## src/rtl/alu_dispatch.sv

```systemverilog
// alu_dispatch: FIFO-buffered command issuer keeping one operation outstanding in the alu
module alu_dispatch #(
  parameter int DEPTH = 4,
  parameter int TIMEOUT = 255
) (
  input  logic        clk,
  input  logic        reset,
  input  logic        i_valid,
  input  logic [31:0] i_a,
  input  logic [31:0] i_b,
  input  logic [3:0]  i_cmd,
  output logic        o_ready,
  output logic [31:0] o_alu_a,
  output logic [31:0] o_alu_b,
  output logic [3:0]  o_alu_cmd,
  input  logic [31:0] i_alu_result,
  input  logic        i_alu_valid,
  input  logic        i_alu_ready,
  output logic [31:0] o_result,
  output logic [3:0]  o_cmd,
  output logic        o_valid,
  input  logic        i_ready,
  output logic        o_timeout,
  output logic [15:0] o_count
);
  localparam int AW = $clog2(DEPTH);
  typedef enum logic [1:0] {IDLE, ISSUE, WAIT, HOLD} state_t;
  state_t state, state_nx;
  logic [67:0] mem [DEPTH];
  logic [AW:0] wr_ptr, rd_ptr;
  logic [15:0] timer;
  logic [3:0]  issued_cmd;
  logic empty, full, push, pop, issue_done, capture, expire, accept;
  assign empty = wr_ptr == rd_ptr;
  assign full = (wr_ptr[AW] != rd_ptr[AW]) && (wr_ptr[AW-1:0] == rd_ptr[AW-1:0]);
  assign o_ready = !full;
  assign push = i_valid && !full && i_cmd != 4'h0;
  // State register
  always_ff @(posedge clk or negedge reset)
    if (!reset) state <= IDLE;
    else state <= state_nx;
  // Per-state events; conditions are mutually exclusive because each belongs to one state
  always_comb begin
    pop = state == IDLE && !empty;
    issue_done = state == ISSUE && i_alu_ready;
    capture = state == WAIT && i_alu_valid;
    expire = state == WAIT && !i_alu_valid && timer == 16'(TIMEOUT - 1);
    accept = state == HOLD && i_ready;
  end
  // Next-state selection from the event that fires in the current state
  always_comb begin
    state_nx = pop ? ISSUE : issue_done ? WAIT : capture ? HOLD : (expire || accept) ? IDLE : state;
  end
  // FIFO storage; NOP commands never reach it
  always_ff @(posedge clk)
    if (push) mem[wr_ptr[AW-1:0]] <= {i_a, i_b, i_cmd};
  // Pointers, alu drive, watchdog, result capture and completion counter
  always_ff @(posedge clk or negedge reset)
    if (!reset) begin
      wr_ptr <= '0;
      rd_ptr <= '0;
      o_alu_a <= '0;
      o_alu_b <= '0;
      o_alu_cmd <= 4'h0;
      issued_cmd <= 4'h0;
      timer <= '0;
      o_result <= '0;
      o_cmd <= 4'h0;
      o_valid <= 1'b0;
      o_timeout <= 1'b0;
      o_count <= '0;
    end else begin
      if (push) wr_ptr <= wr_ptr + 1'b1;
      if (pop) begin
        rd_ptr <= rd_ptr + 1'b1;
        {o_alu_a, o_alu_b, o_alu_cmd} <= mem[rd_ptr[AW-1:0]];
        issued_cmd <= mem[rd_ptr[AW-1:0]][3:0];
      end
      if (issue_done) begin
        o_alu_cmd <= 4'h0;
        timer <= '0;
      end
      if (state == WAIT && !i_alu_valid) timer <= timer + 16'd1;
      if (capture) begin
        o_result <= i_alu_result;
        o_cmd <= issued_cmd;
        o_valid <= 1'b1;
      end
      if (expire) o_timeout <= 1'b1;
      if (accept) begin
        o_valid <= 1'b0;
        o_count <= o_count + 16'd1;
      end
    end
endmodule

```

## config.mk

```make
export PLATFORM = asap7
export DESIGN_NAME = alu_dispatch
export DESIGN_NICKNAME = d
export VERILOG_FILES = /design/src/rtl/alu_dispatch.sv
export SDC_FILE = /design/constraint.sdc
export NUM_CORES = 1
export LEC_CHECK = 0
export BUFFER_PORTS_ARGS = -buffer_cell BUFx2_ASAP7_75t_R
export CAP_MARGIN = 20
export CORE_MARGIN = 1
export CORE_UTILIZATION = 30
export CORNER = TC
export CTS_BUF_LIST = BUFx8_ASAP7_75t_R BUFx16f_ASAP7_75t_R
export DETAILED_ROUTE_END_ITERATION = 6
export PLACE_DENSITY = 0.46
export RECOVER_POWER = 100
export SLEW_MARGIN = 20
export SYNTH_ARGS = -nofsm -noshare
export SYNTH_HDL_FRONTEND = slang
export SYNTH_SLANG_ARGS = --single-unit
```

## constraint.sdc

```tcl
# times in ps, capacitances in fF
create_clock -name clk -period 373 [get_ports clk]
set_input_delay 74.6 -clock clk [delete_from_list [all_inputs] [get_ports clk]]
set_output_delay 74.6 -clock clk [all_outputs]
set_load 2 [all_outputs]
```

==> run metrics, run 1 <==
GP Congestion=0.523; Netlist cell types=32; VDD IR max=roughly 10,000 uV; global-route wire length before repair=~10,000 um; Least-Margin Pin Slew=256 ps; CP top delay family=simple AND/OR/NAND/NOR gates; grt M4 use=about 1.9%; M3 Use GR=around 15%; total of max-cap violations=0; Hold WC Path Type=in2reg; Yosys reg bits=~420; total power=between 7 and 8 mW; critical path depth=6; Die Y=between 30 and 40 um; Setup CP Type=reg2reg; crit path DAT=about 440 ps; Slowest Stage Delay on Critical Path=80 ps; leakage=around 240 nW; Synth top area share=27.7%; final wirelength=around 7000 um; post-synthesis sequential area ratio=between 40 and 50%; Final Max Tran Viols=0; fmax=roughly 2800 MHz; post-route cell area=~320 um^2; Buffers on Ports=228; synthesized area=around 290 um^2; period utilization=95.0%; gr busiest metal=M2; TNS Setup=0 ps; via count=roughly 20k; pin count of the biggest net entering global routing=149; leading area contributor after synthesis=DFFHQNx1; Worst Skew=11.0 ps; Clock Tree Root=BUFx8; CP required=between 400 and 500 ps; detailed router's first-iteration violation count=379; dpl cells=2,590; row count=114; P&R area growth vs syn=13.2%; core area=roughly 950 um^2; Clock Sinks=422; CP Max Fanout=29; Die Area=between 0.001 and 0.0015 mm^2; Cells after Synth=2,052; M2 GRT Util=18.7%; Die Wd=32.9 um; drt wl/cell=around 2.5 um; final worst slack=roughly 19 ps; hold path depth=3; Final Hold Viols=0; Non-Filler Instances=roughly 2.8k; DP HPWL=between 4000 and 5000 um; Inserted Diodes=0; antenna-violating nets left=0; number of buffers and inverters on the critical path=2; yosys warns=1; ratio of cells with drive above 1 in the final layout=a little under a third; Rel. slew slack=about a fifth; PD cells=23,300 mW/mm^2; synth top area cells=DFFHQNx1, DFFASRHQNx1, AOI21x1; critical path startpoint category=register; Slowest cell on crit path=AND2x2; RSZ-0062 raised after global routing=no; R2R depth=6; total gr overflow=0; CTS clock-pin slew for the worst setup and hold paths=~18 ps; status=finished, final reports clean; post-place setup slack=roughly 38 ps; number of CTS-inserted buffers=26; Finished Core Util=roughly 34%; fin nets=between 2k and 3k; CP endpoint kind=register; htree depth=1; worst path cell trace=XNOR2x1 > NAND3x2 > BUFx2 > AND2x2 > BUFx3 > AO21x2; Pre-antenna DRT Iters=4; Worst-Skew Late Latency=just over 100 ps; via density per instance=about 7.2; CTS tree=done; Initial Util=30.2%; CTS Buffer Depth=3; Setup violations, final=0; DRC viols=0; gr usage total=under 10%; vias in the first global route=between 15k and 20k; Final Hold Slack=around 12 ps; IO Count=between 200 and 250; Placed Area=between 300 and 400 um^2; Tmin final=approximately 350 ps; average cell area after synthesis=0.140 um^2
## cells by family after synthesis
logic type | synth area share, %
AOI/OAI and AO/OA | 29.8
buffers and inverters | 10.4
DFF | 47.5
and+or+nand+nor | 11.0
xor gates and xnor gates | 1.30
other | 0.0152
## metal layers
| layer | share of wire, % | vias up | wire, um |
|---|---|---|---|
| M7 | 0 | - | 0 |
| M6 | 0 | 0 | 0 |
| M5 | 2.6 | 0 | 180 |
| M4 | 8.1 | 148 | 570 |
| M3 | 47 | 886 | 3290 |
| M2 | 42 | 11300 | 2970 |
| M1 | - | 7523 | - |
## flip-flops by register name, indices dropped and copies added (netlist names)
signal and flops:
o_alu_a 32, o_count 16, state 2, o_timeout 1
o_cmd 4, o_result 32, o_alu_b 32, o_alu_cmd 4
rd_ptr 3, issued_cmd 4, mem 272, wr_ptr 3
timer 16, o_valid 1
## power breakdown
group          switching, mW  internal, mW  leakage (nW)  total [mW]
sequential             0.464          2.48          89.1        2.94
clock                  0.510         0.500          14.9        1.01
combinational           1.90          1.71           133        3.61
total                   2.87          4.69           237        7.56
## synth_stat cells
cell         instances
INVx1              280
OR5x1                5
DFFASRHQNx1        150
OA21x2              73
NOR2x1              48
AO31x2               1
NAND3x2              1
AND3x1              11
BUFx12f             20
AND5x1              10
AOI21x1            272
DFFHQNx1           272
AO211x2              1
AND2x2               7
TIEHIx1              1
AO21x2              70
BUFx3               21
OR3x1               86
XNOR2x2             18
BUFx4f               4
AND4x1              13
AO21x1             251
OR2x2                5
BUFx6f              14
XOR2x2               2
OA211x2            140
OAI21x1              4
BUFx2              109
XNOR2x1              3
OR4x1               15
NAND2x1            141
AND2x4               4
## worst paths after layout
kind                                 to  slack, ps        startpoint
setup / recovery             mem[3][61]         19         rd_ptr[1]
hold / removal             o_result[27]         12  i_alu_result[27]
setup reg to reg             mem[3][61]         19         rd_ptr[1]
hold reg to reg                o_cmd[2]         65     issued_cmd[2]
max in group asynchronous      o_cmd[1]        148             reset
min in group asynchronous    o_count[4]         26             reset
## repair_timing
| item | in CTS | in global routing |
|---|---|---|
| resized for setup | 0 | 1 |
| hold buffers | 104 | 0 |
| gates cloned | 0 | 0 |
| endpoints found under the hold margin | 326 | 0 |
| setup buffers | 6 | 9 |
| pin swaps | 2 | 2 |
| setup endpoints to repair | 1 | 1 |
## layout by cell type (no fill, tap or decap), drive strengths merged, types with 13 or more instances in the layout
cell type,count
AND4,13
AO21,321
AOI21,272
BUF,420
DFFASRHQN,150
DFFHQN,272
INV,298
NAND2,141
NOR2,48
OA21,73
OA211,140
OR3,86
OR4,15
TIEHI,150
XNOR2,21
## tightest hold or removal path, cell delays in order
cell and delay, ps:
BUFx2 15, BUFx2 18, AO21x1 21
## layout make-up
type                            count  area (um^2)
Tie cell                          150         6.56
Inverter                          280         12.3
Sequential cell                   422          136
Timing Repair Buffer              391         30.5
Clock inverter                     19         1.72
Fill cell                        4493          626
Multi-Input combinational cell   1181          121
Tap cell                          286         8.34
Clock buffer                       29         8.43
Note: power is estimated with default switching activity, not from simulation.
==> run 2, diff against run 1 <==
- clock period: 373 -> 335 ps (I/O delays scaled with it)
==> run 2 against run 1 <==
  * The flow now finishes with violations (negative setup slack)
  * Register-to-register slack worse by 24 ps
  * Sequential power is 11% higher
  * Cell count is 1.2% higher
  * Critical path type unchanged
  * Die area stayed put
  * Clock power is 12% higher
  * Cell area is 1.3% higher
  * Clock-buffer cell count stayed put
  * Hold slack worse by 5.0 ps
  * Critical path depth is 2 higher
==> run metrics, run 2 (synthesis gave the netlist of run 1 again) <==
number of buffers and inverters on the critical path=4; Tmin final=about 340 ps; max reg flops=roughly 270; leakage=roughly 240 nW; Buffers on Ports=about 230; P_sw=approximately 3.2 mW; total of max-cap violations=0; Least-Margin Pin Slew=roughly 220 ps; commonest non-fill, non-tap cell in the layout=BUFx2; ratio of cells with drive above 1 in the final layout=a little under a third; Clock Sinks=approximately 420; Initial Util=between 30% and 40%; status=complete, but fails checks; final worst slack=-5.07 ps; Flop pwr share=38.5%; Worst Skew=~12 ps; P&R area growth vs syn=14.7%; multi-input logic area=between 100 and 150 um^2; Final Max Tran Viols=0; Die Wd=32.9 um; dpl cells=around 2.6k; critical path startpoint category=register; DRC viols=0; PD cells=between 20,000 and 30,000 mW/mm^2; period utilization=102%; fin nets=2,590; detailed router's first-iteration violation count=roughly 410; failing checks=negative setup slack; global-route wire length before repair=between 10,000 and 15,000 um; row count=~110; sw frac=37.8%; VDD IR max=between 7000 and 8000 uV; flip-flop and latch area=around 140 um^2; Rel. slew slack=about 30%; vias in the first global route=~18k; RSZ-0062 raised after global routing=yes; Placed Area=between 300 and 400 um^2; most frequent cells in the layout=BUFx2, INVx1, AOI21x1, DFFHQNx1, AO21x1; via density per instance=between 7 and 8; Finished Core Util=around a third; Hold WC Path Type=in2reg; WL M4=approximately 570 um; Die Y=32.9 um; fmax=between 2000 and 3000 MHz; Pre-antenna DRT Iters=4; CP top delay family=buffers and inverters; Most Frequent Cell on Critical Path=BUFx3; final wirelength=around 7000 um; Inserted Diodes=0; Slowest cell on crit path=DFFASRHQNx1; gr usage total=7.59%; pin count of the biggest net entering global routing=139; total power=about 8.5 mW; htree depth=1; Clock Power Share=between 10% and 20%; Setup violations, final=24; Slowest Stage Delay on Critical Path=approximately 69 ps; Worst R2R Setup Slack=-5 ps; Clock Tree Root=BUFx8; CTS tree=done; filler instances=between 4k and 5k; GP Congestion=roughly 0.52; drt wl/cell=roughly 2.5 um; number of CTS-inserted buffers=26; Pint=5.28 mW; IO Count=229; CTS Buffer Depth=3; via count=roughly 20k; worst path cell trace=XNOR2x1 > NAND3x2 > BUFx3 > BUFx3 > BUFx4f > BUFx5 > AOI21x1 > AO21x1; post-place setup slack=roughly 16 ps; CTS clock-pin slew for the worst setup and hold paths=about 17 ps; Final Hold Viols=0; DP HPWL=between 4000 and 5000 um; Worst-Skew Late Latency=around 100 ps; core area=approximately 950 um^2; total gr overflow=0; M2 wire length=roughly 3000 um; CP Max Fanout=39; Non-Filler Instances=2,790; Combinational Power Share=between 40% and 50%; M3 WL post-DR=between 3000 and 4000 um; crit path DAT=between 400 and 500 ps; antenna-violating nets left=0; CP required=approximately 430 ps; CP endpoint kind=register; Die Area=0.00108 mm^2; Setup CP Type=reg2reg; post-route cell area=329 um^2
run 2: cell count changes in the layout (fill, tap and decap cells not counted), sizes merged:
cell / before / now
BUF: 420 / 452
CKINVDC: 1 / 3
INV: 298 / 296
run 2: final timing paths:
path,startpoint,endpoint,cells after the start
max in group asynchronous,reset,o_alu_a[30],4
min reg2reg,issued_cmd[2],o_cmd[2],2
max reg2reg,rd_ptr[1],mem[0][31],8
min in group asynchronous,reset,timer[5],3
max,rd_ptr[1],mem[0][31],8
min,i_alu_result[9],o_result[9],3
run 2: final cells by class:
cell class / instances / share of cell area, %
flip-flops and latches: 422 / 41.4
clock inverters: 19 / 0.625
multi-input cells: 1181 / 36.8
repair buffers: 423 / 10.3
inverters: 280 / 3.73
tie cells: 150 / 1.99
well taps: 286 / 2.54
clock buffers: 29 / 2.61
run 2: power groups by stage:
stage          clock network [mW]  logic (mW)  registers, mW
4_1_cts                      1.15        4.14           3.28
3_5_place_dp                    0        4.06           3.33
3_3_place_gp                    0        4.03           3.32
6_report                     1.13        4.10           3.27
2_1_floorplan                   0        3.64           3.28
5_1_grt                      1.20        4.34           3.31
run 2: through the flow:
step	setup TNS [ps]	hold WS, ps
2_1_floorplan	0	45.8
3_3_place_gp	0	66.4
3_5_place_dp	0	66.6
4_1_cts	-9.75	0.127
5_1_grt	-1082	0.0358
6_report	-68.1	6.91
run 2: routing by layer:
| layer | up-vias | share of wire, % | global-route usage [%] |
|---|---|---|---|
| M5 | 0 | 2.3 | 1.13 |
| M6 | 0 | 0 | 0 |
| M3 | 890 | 47 | 15.1 |
| M2 | 11400 | 43 | 18.9 |
| M7 | - | 0 | 0 |
| M4 | 134 | 8.1 | 1.88 |
| M1 | 7588 | - | - |
run 2: repair_timing:
action / CTS / global route
pin swaps: 2 / 12
hold endpoints to repair: 338 / 7
gates cloned: 0 / 1
resized for setup: 5 / 7
hold buffers: 113 / 7
setup buffers: 7 / 4
endpoints found under the setup margin: 1 / 32
run 2: worst register-to-register path: cells and delay by family, from the launching register on:
family,cells,stage delay (ps)
buf+inv,4,123
xor+xnor,1,35
flops,1,69
simple gates,1,25
compound gates,2,82
==> run 3, diff against run 2 <==
- CORE_MARGIN: 1 -> 1.5
- SETUP_SLACK_MARGIN: not set -> 2.0
==> run 3 against run 2 <==
  * The run still ends with negative setup slack unresolved
  * Die area grew 6.2%
  * Power decreased by 0.29%
  * Critical path depth decreased by 3
  * Via count fell by 0.58%
  * Sequential cell count unchanged
  * Non-clock buffer count increased by 6
  * Global-route usage down 0.46 points
  * Highest routed layer unchanged
==> run metrics, run 3 (synthesis gave the netlist of run 1 again) <==
detailed router's first-iteration violation count=between 300 and 400; via count=roughly 20k; Worst R2R Setup Slack=-2 ps; vias in the first global route=18.3k; post-place setup slack=approximately 21 ps; PD cells=25,700 mW/mm^2; Non-Filler Instances=between 2k and 3k; IO Count=about 230; status=complete, but fails checks; Clock Sinks=between 400 and 500; crit path DAT=between 400 and 500 ps; antenna-violating nets left=0; DP HPWL=4540 um; ratio of cells with drive above 1 in the final layout=about a third; Final Hold Viols=0; gr usage total=~7.1%; max reg flops=approximately 270; most frequent cells in the layout=BUFx2, INVx1, AOI21x1, DFFHQNx1, AO21x1; CP endpoint kind=register; drt wl/cell=2.51 um; total gr overflow=0; number of CTS-inserted buffers=27; period utilization=101%; post-route cell area=329 um^2; critical path startpoint category=register; CTS tree=done; Initial Util=between 30% and 40%; htree depth=1; core area=951 um^2; DRC viols=0; Inserted Diodes=0; Pre-antenna DRT Iters=4; Least-Margin Pin Slew=between 200 and 300 ps; via density per instance=slightly above 7; Die Wd=about 34 um; TNS Setup=-4.22 ps; dpl cells=~2.6k; fmax=approximately 3000 MHz; final wirelength=approximately 7000 um; Worst Skew=11.9 ps; total of max-cap violations=0; CP required=428 ps; pin count of the biggest net entering global routing=97; worst path cell trace=BUFx2 > BUFx5 > OA211x2 > OR3x1 > OA21x2; RSZ-0062 raised after global routing=yes; leakage=~240 nW; global-route wire length before repair=around 11,000 um; Rel. slew slack=15.9%; CTS clock-pin slew for the worst setup and hold paths=17 ps; Tmin final=337 ps; Slowest cell on crit path=OA211x2; Setup violations, final=2; Clock Tree Root=BUFx8; commonest non-fill, non-tap cell in the layout=BUFx2; row count=roughly 110; Buffers on Ports=between 200 and 250; GP Congestion=roughly 0.54; Die Area=0.00115 mm^2; CP top delay family=buffers and inverters; Placed Area=between 300 and 400 um^2; Slowest Stage Delay on Critical Path=~68 ps; number of buffers and inverters on the critical path=2; fin nets=~2.6k; CTS Buffer Depth=3; Worst-Skew Late Latency=roughly 100 ps; failing checks=negative setup slack; P&R area growth vs syn=14.8%; VDD IR max=9620 uV; CP Max Fanout=70; final worst slack=-2.45 ps; Final Max Tran Viols=0; Die Y=33.9 um; Hold WC Path Type=in2reg; Setup CP Type=reg2reg
## run 3: cell types whose count changed in the layout (fill, tap and decap cells not counted), sizes merged
cell,previous run,this run
CKINVDC,3,2
INV,296,295
BUF,452,462
## run 3: stage by stage
stage	total power, mW	util (%)	hold slack (ps)
finish	8.47	34.6	8.18
global route	8.83	34.6	0.221
CTS	8.61	34.8	0.309
detailed placement	7.38	32.5	66.9
global placement	7.33	32.5	66.5
floorplan	6.92	-	45.8
## run 3: worst paths after layout
kind,start,end,cells after the start
worst max-delay path,rd_ptr[1],o_alu_a[4],5
worst min-delay path,i_b[21],mem[3][25],3
worst max register to register,rd_ptr[1],o_alu_a[4],5
worst min register to register,issued_cmd[0],o_cmd[0],2
max in group asynchronous,reset,o_alu_b[1],3
min in group asynchronous,reset,o_result[11],2
## run 3: worst register-to-register path, delay by kind of cell (launching register included)
| family | cells | stage delay (ps) |
|---|---|---|
| flip-flops | 1 | 66 |
| buffers and inverters | 2 | 106 |
| AND/OR/NAND/NOR | 1 | 33 |
| AO/OA/AOI/OAI | 2 | 126 |
## run 3: per-layer routing
metal	vias up	routed length [um]	GRT usage (%)
M4	135	491	1.68
M3	849	3270	14.1
M6	0	0	0
M5	0	198	1.28
M2	11300	3060	17.6
M7	-	0	0
M1	7603	-	-
## run 3: timing repair
item / CTS / global route
gates resized for setup: 3 / 0
setup buffers: 8 / 0
hold endpoints to repair: 330 / 0
setup endpoints to repair: 2 / 1
pin swaps: 3 / 2
hold buffers: 137 / 0
## run 3: final cells by class
cell class | instances | area [um^2]
clock buffer | 33 | 9.56
clock inverter | 17 | 1.68
fill | 4493 | 621
inverter | 280 | 12.3
multi-input combinational | 1181 | 121
sequential | 422 | 136
tap | 286 | 8.34
tie | 150 | 6.56
timing repair buffer | 429 | 34.0
## run 3: power by group
group / internal, mW / switching (mW)
clock network: 0.621 / 0.566
registers: 2.76 / 0.507
logic: 1.90 / 2.12
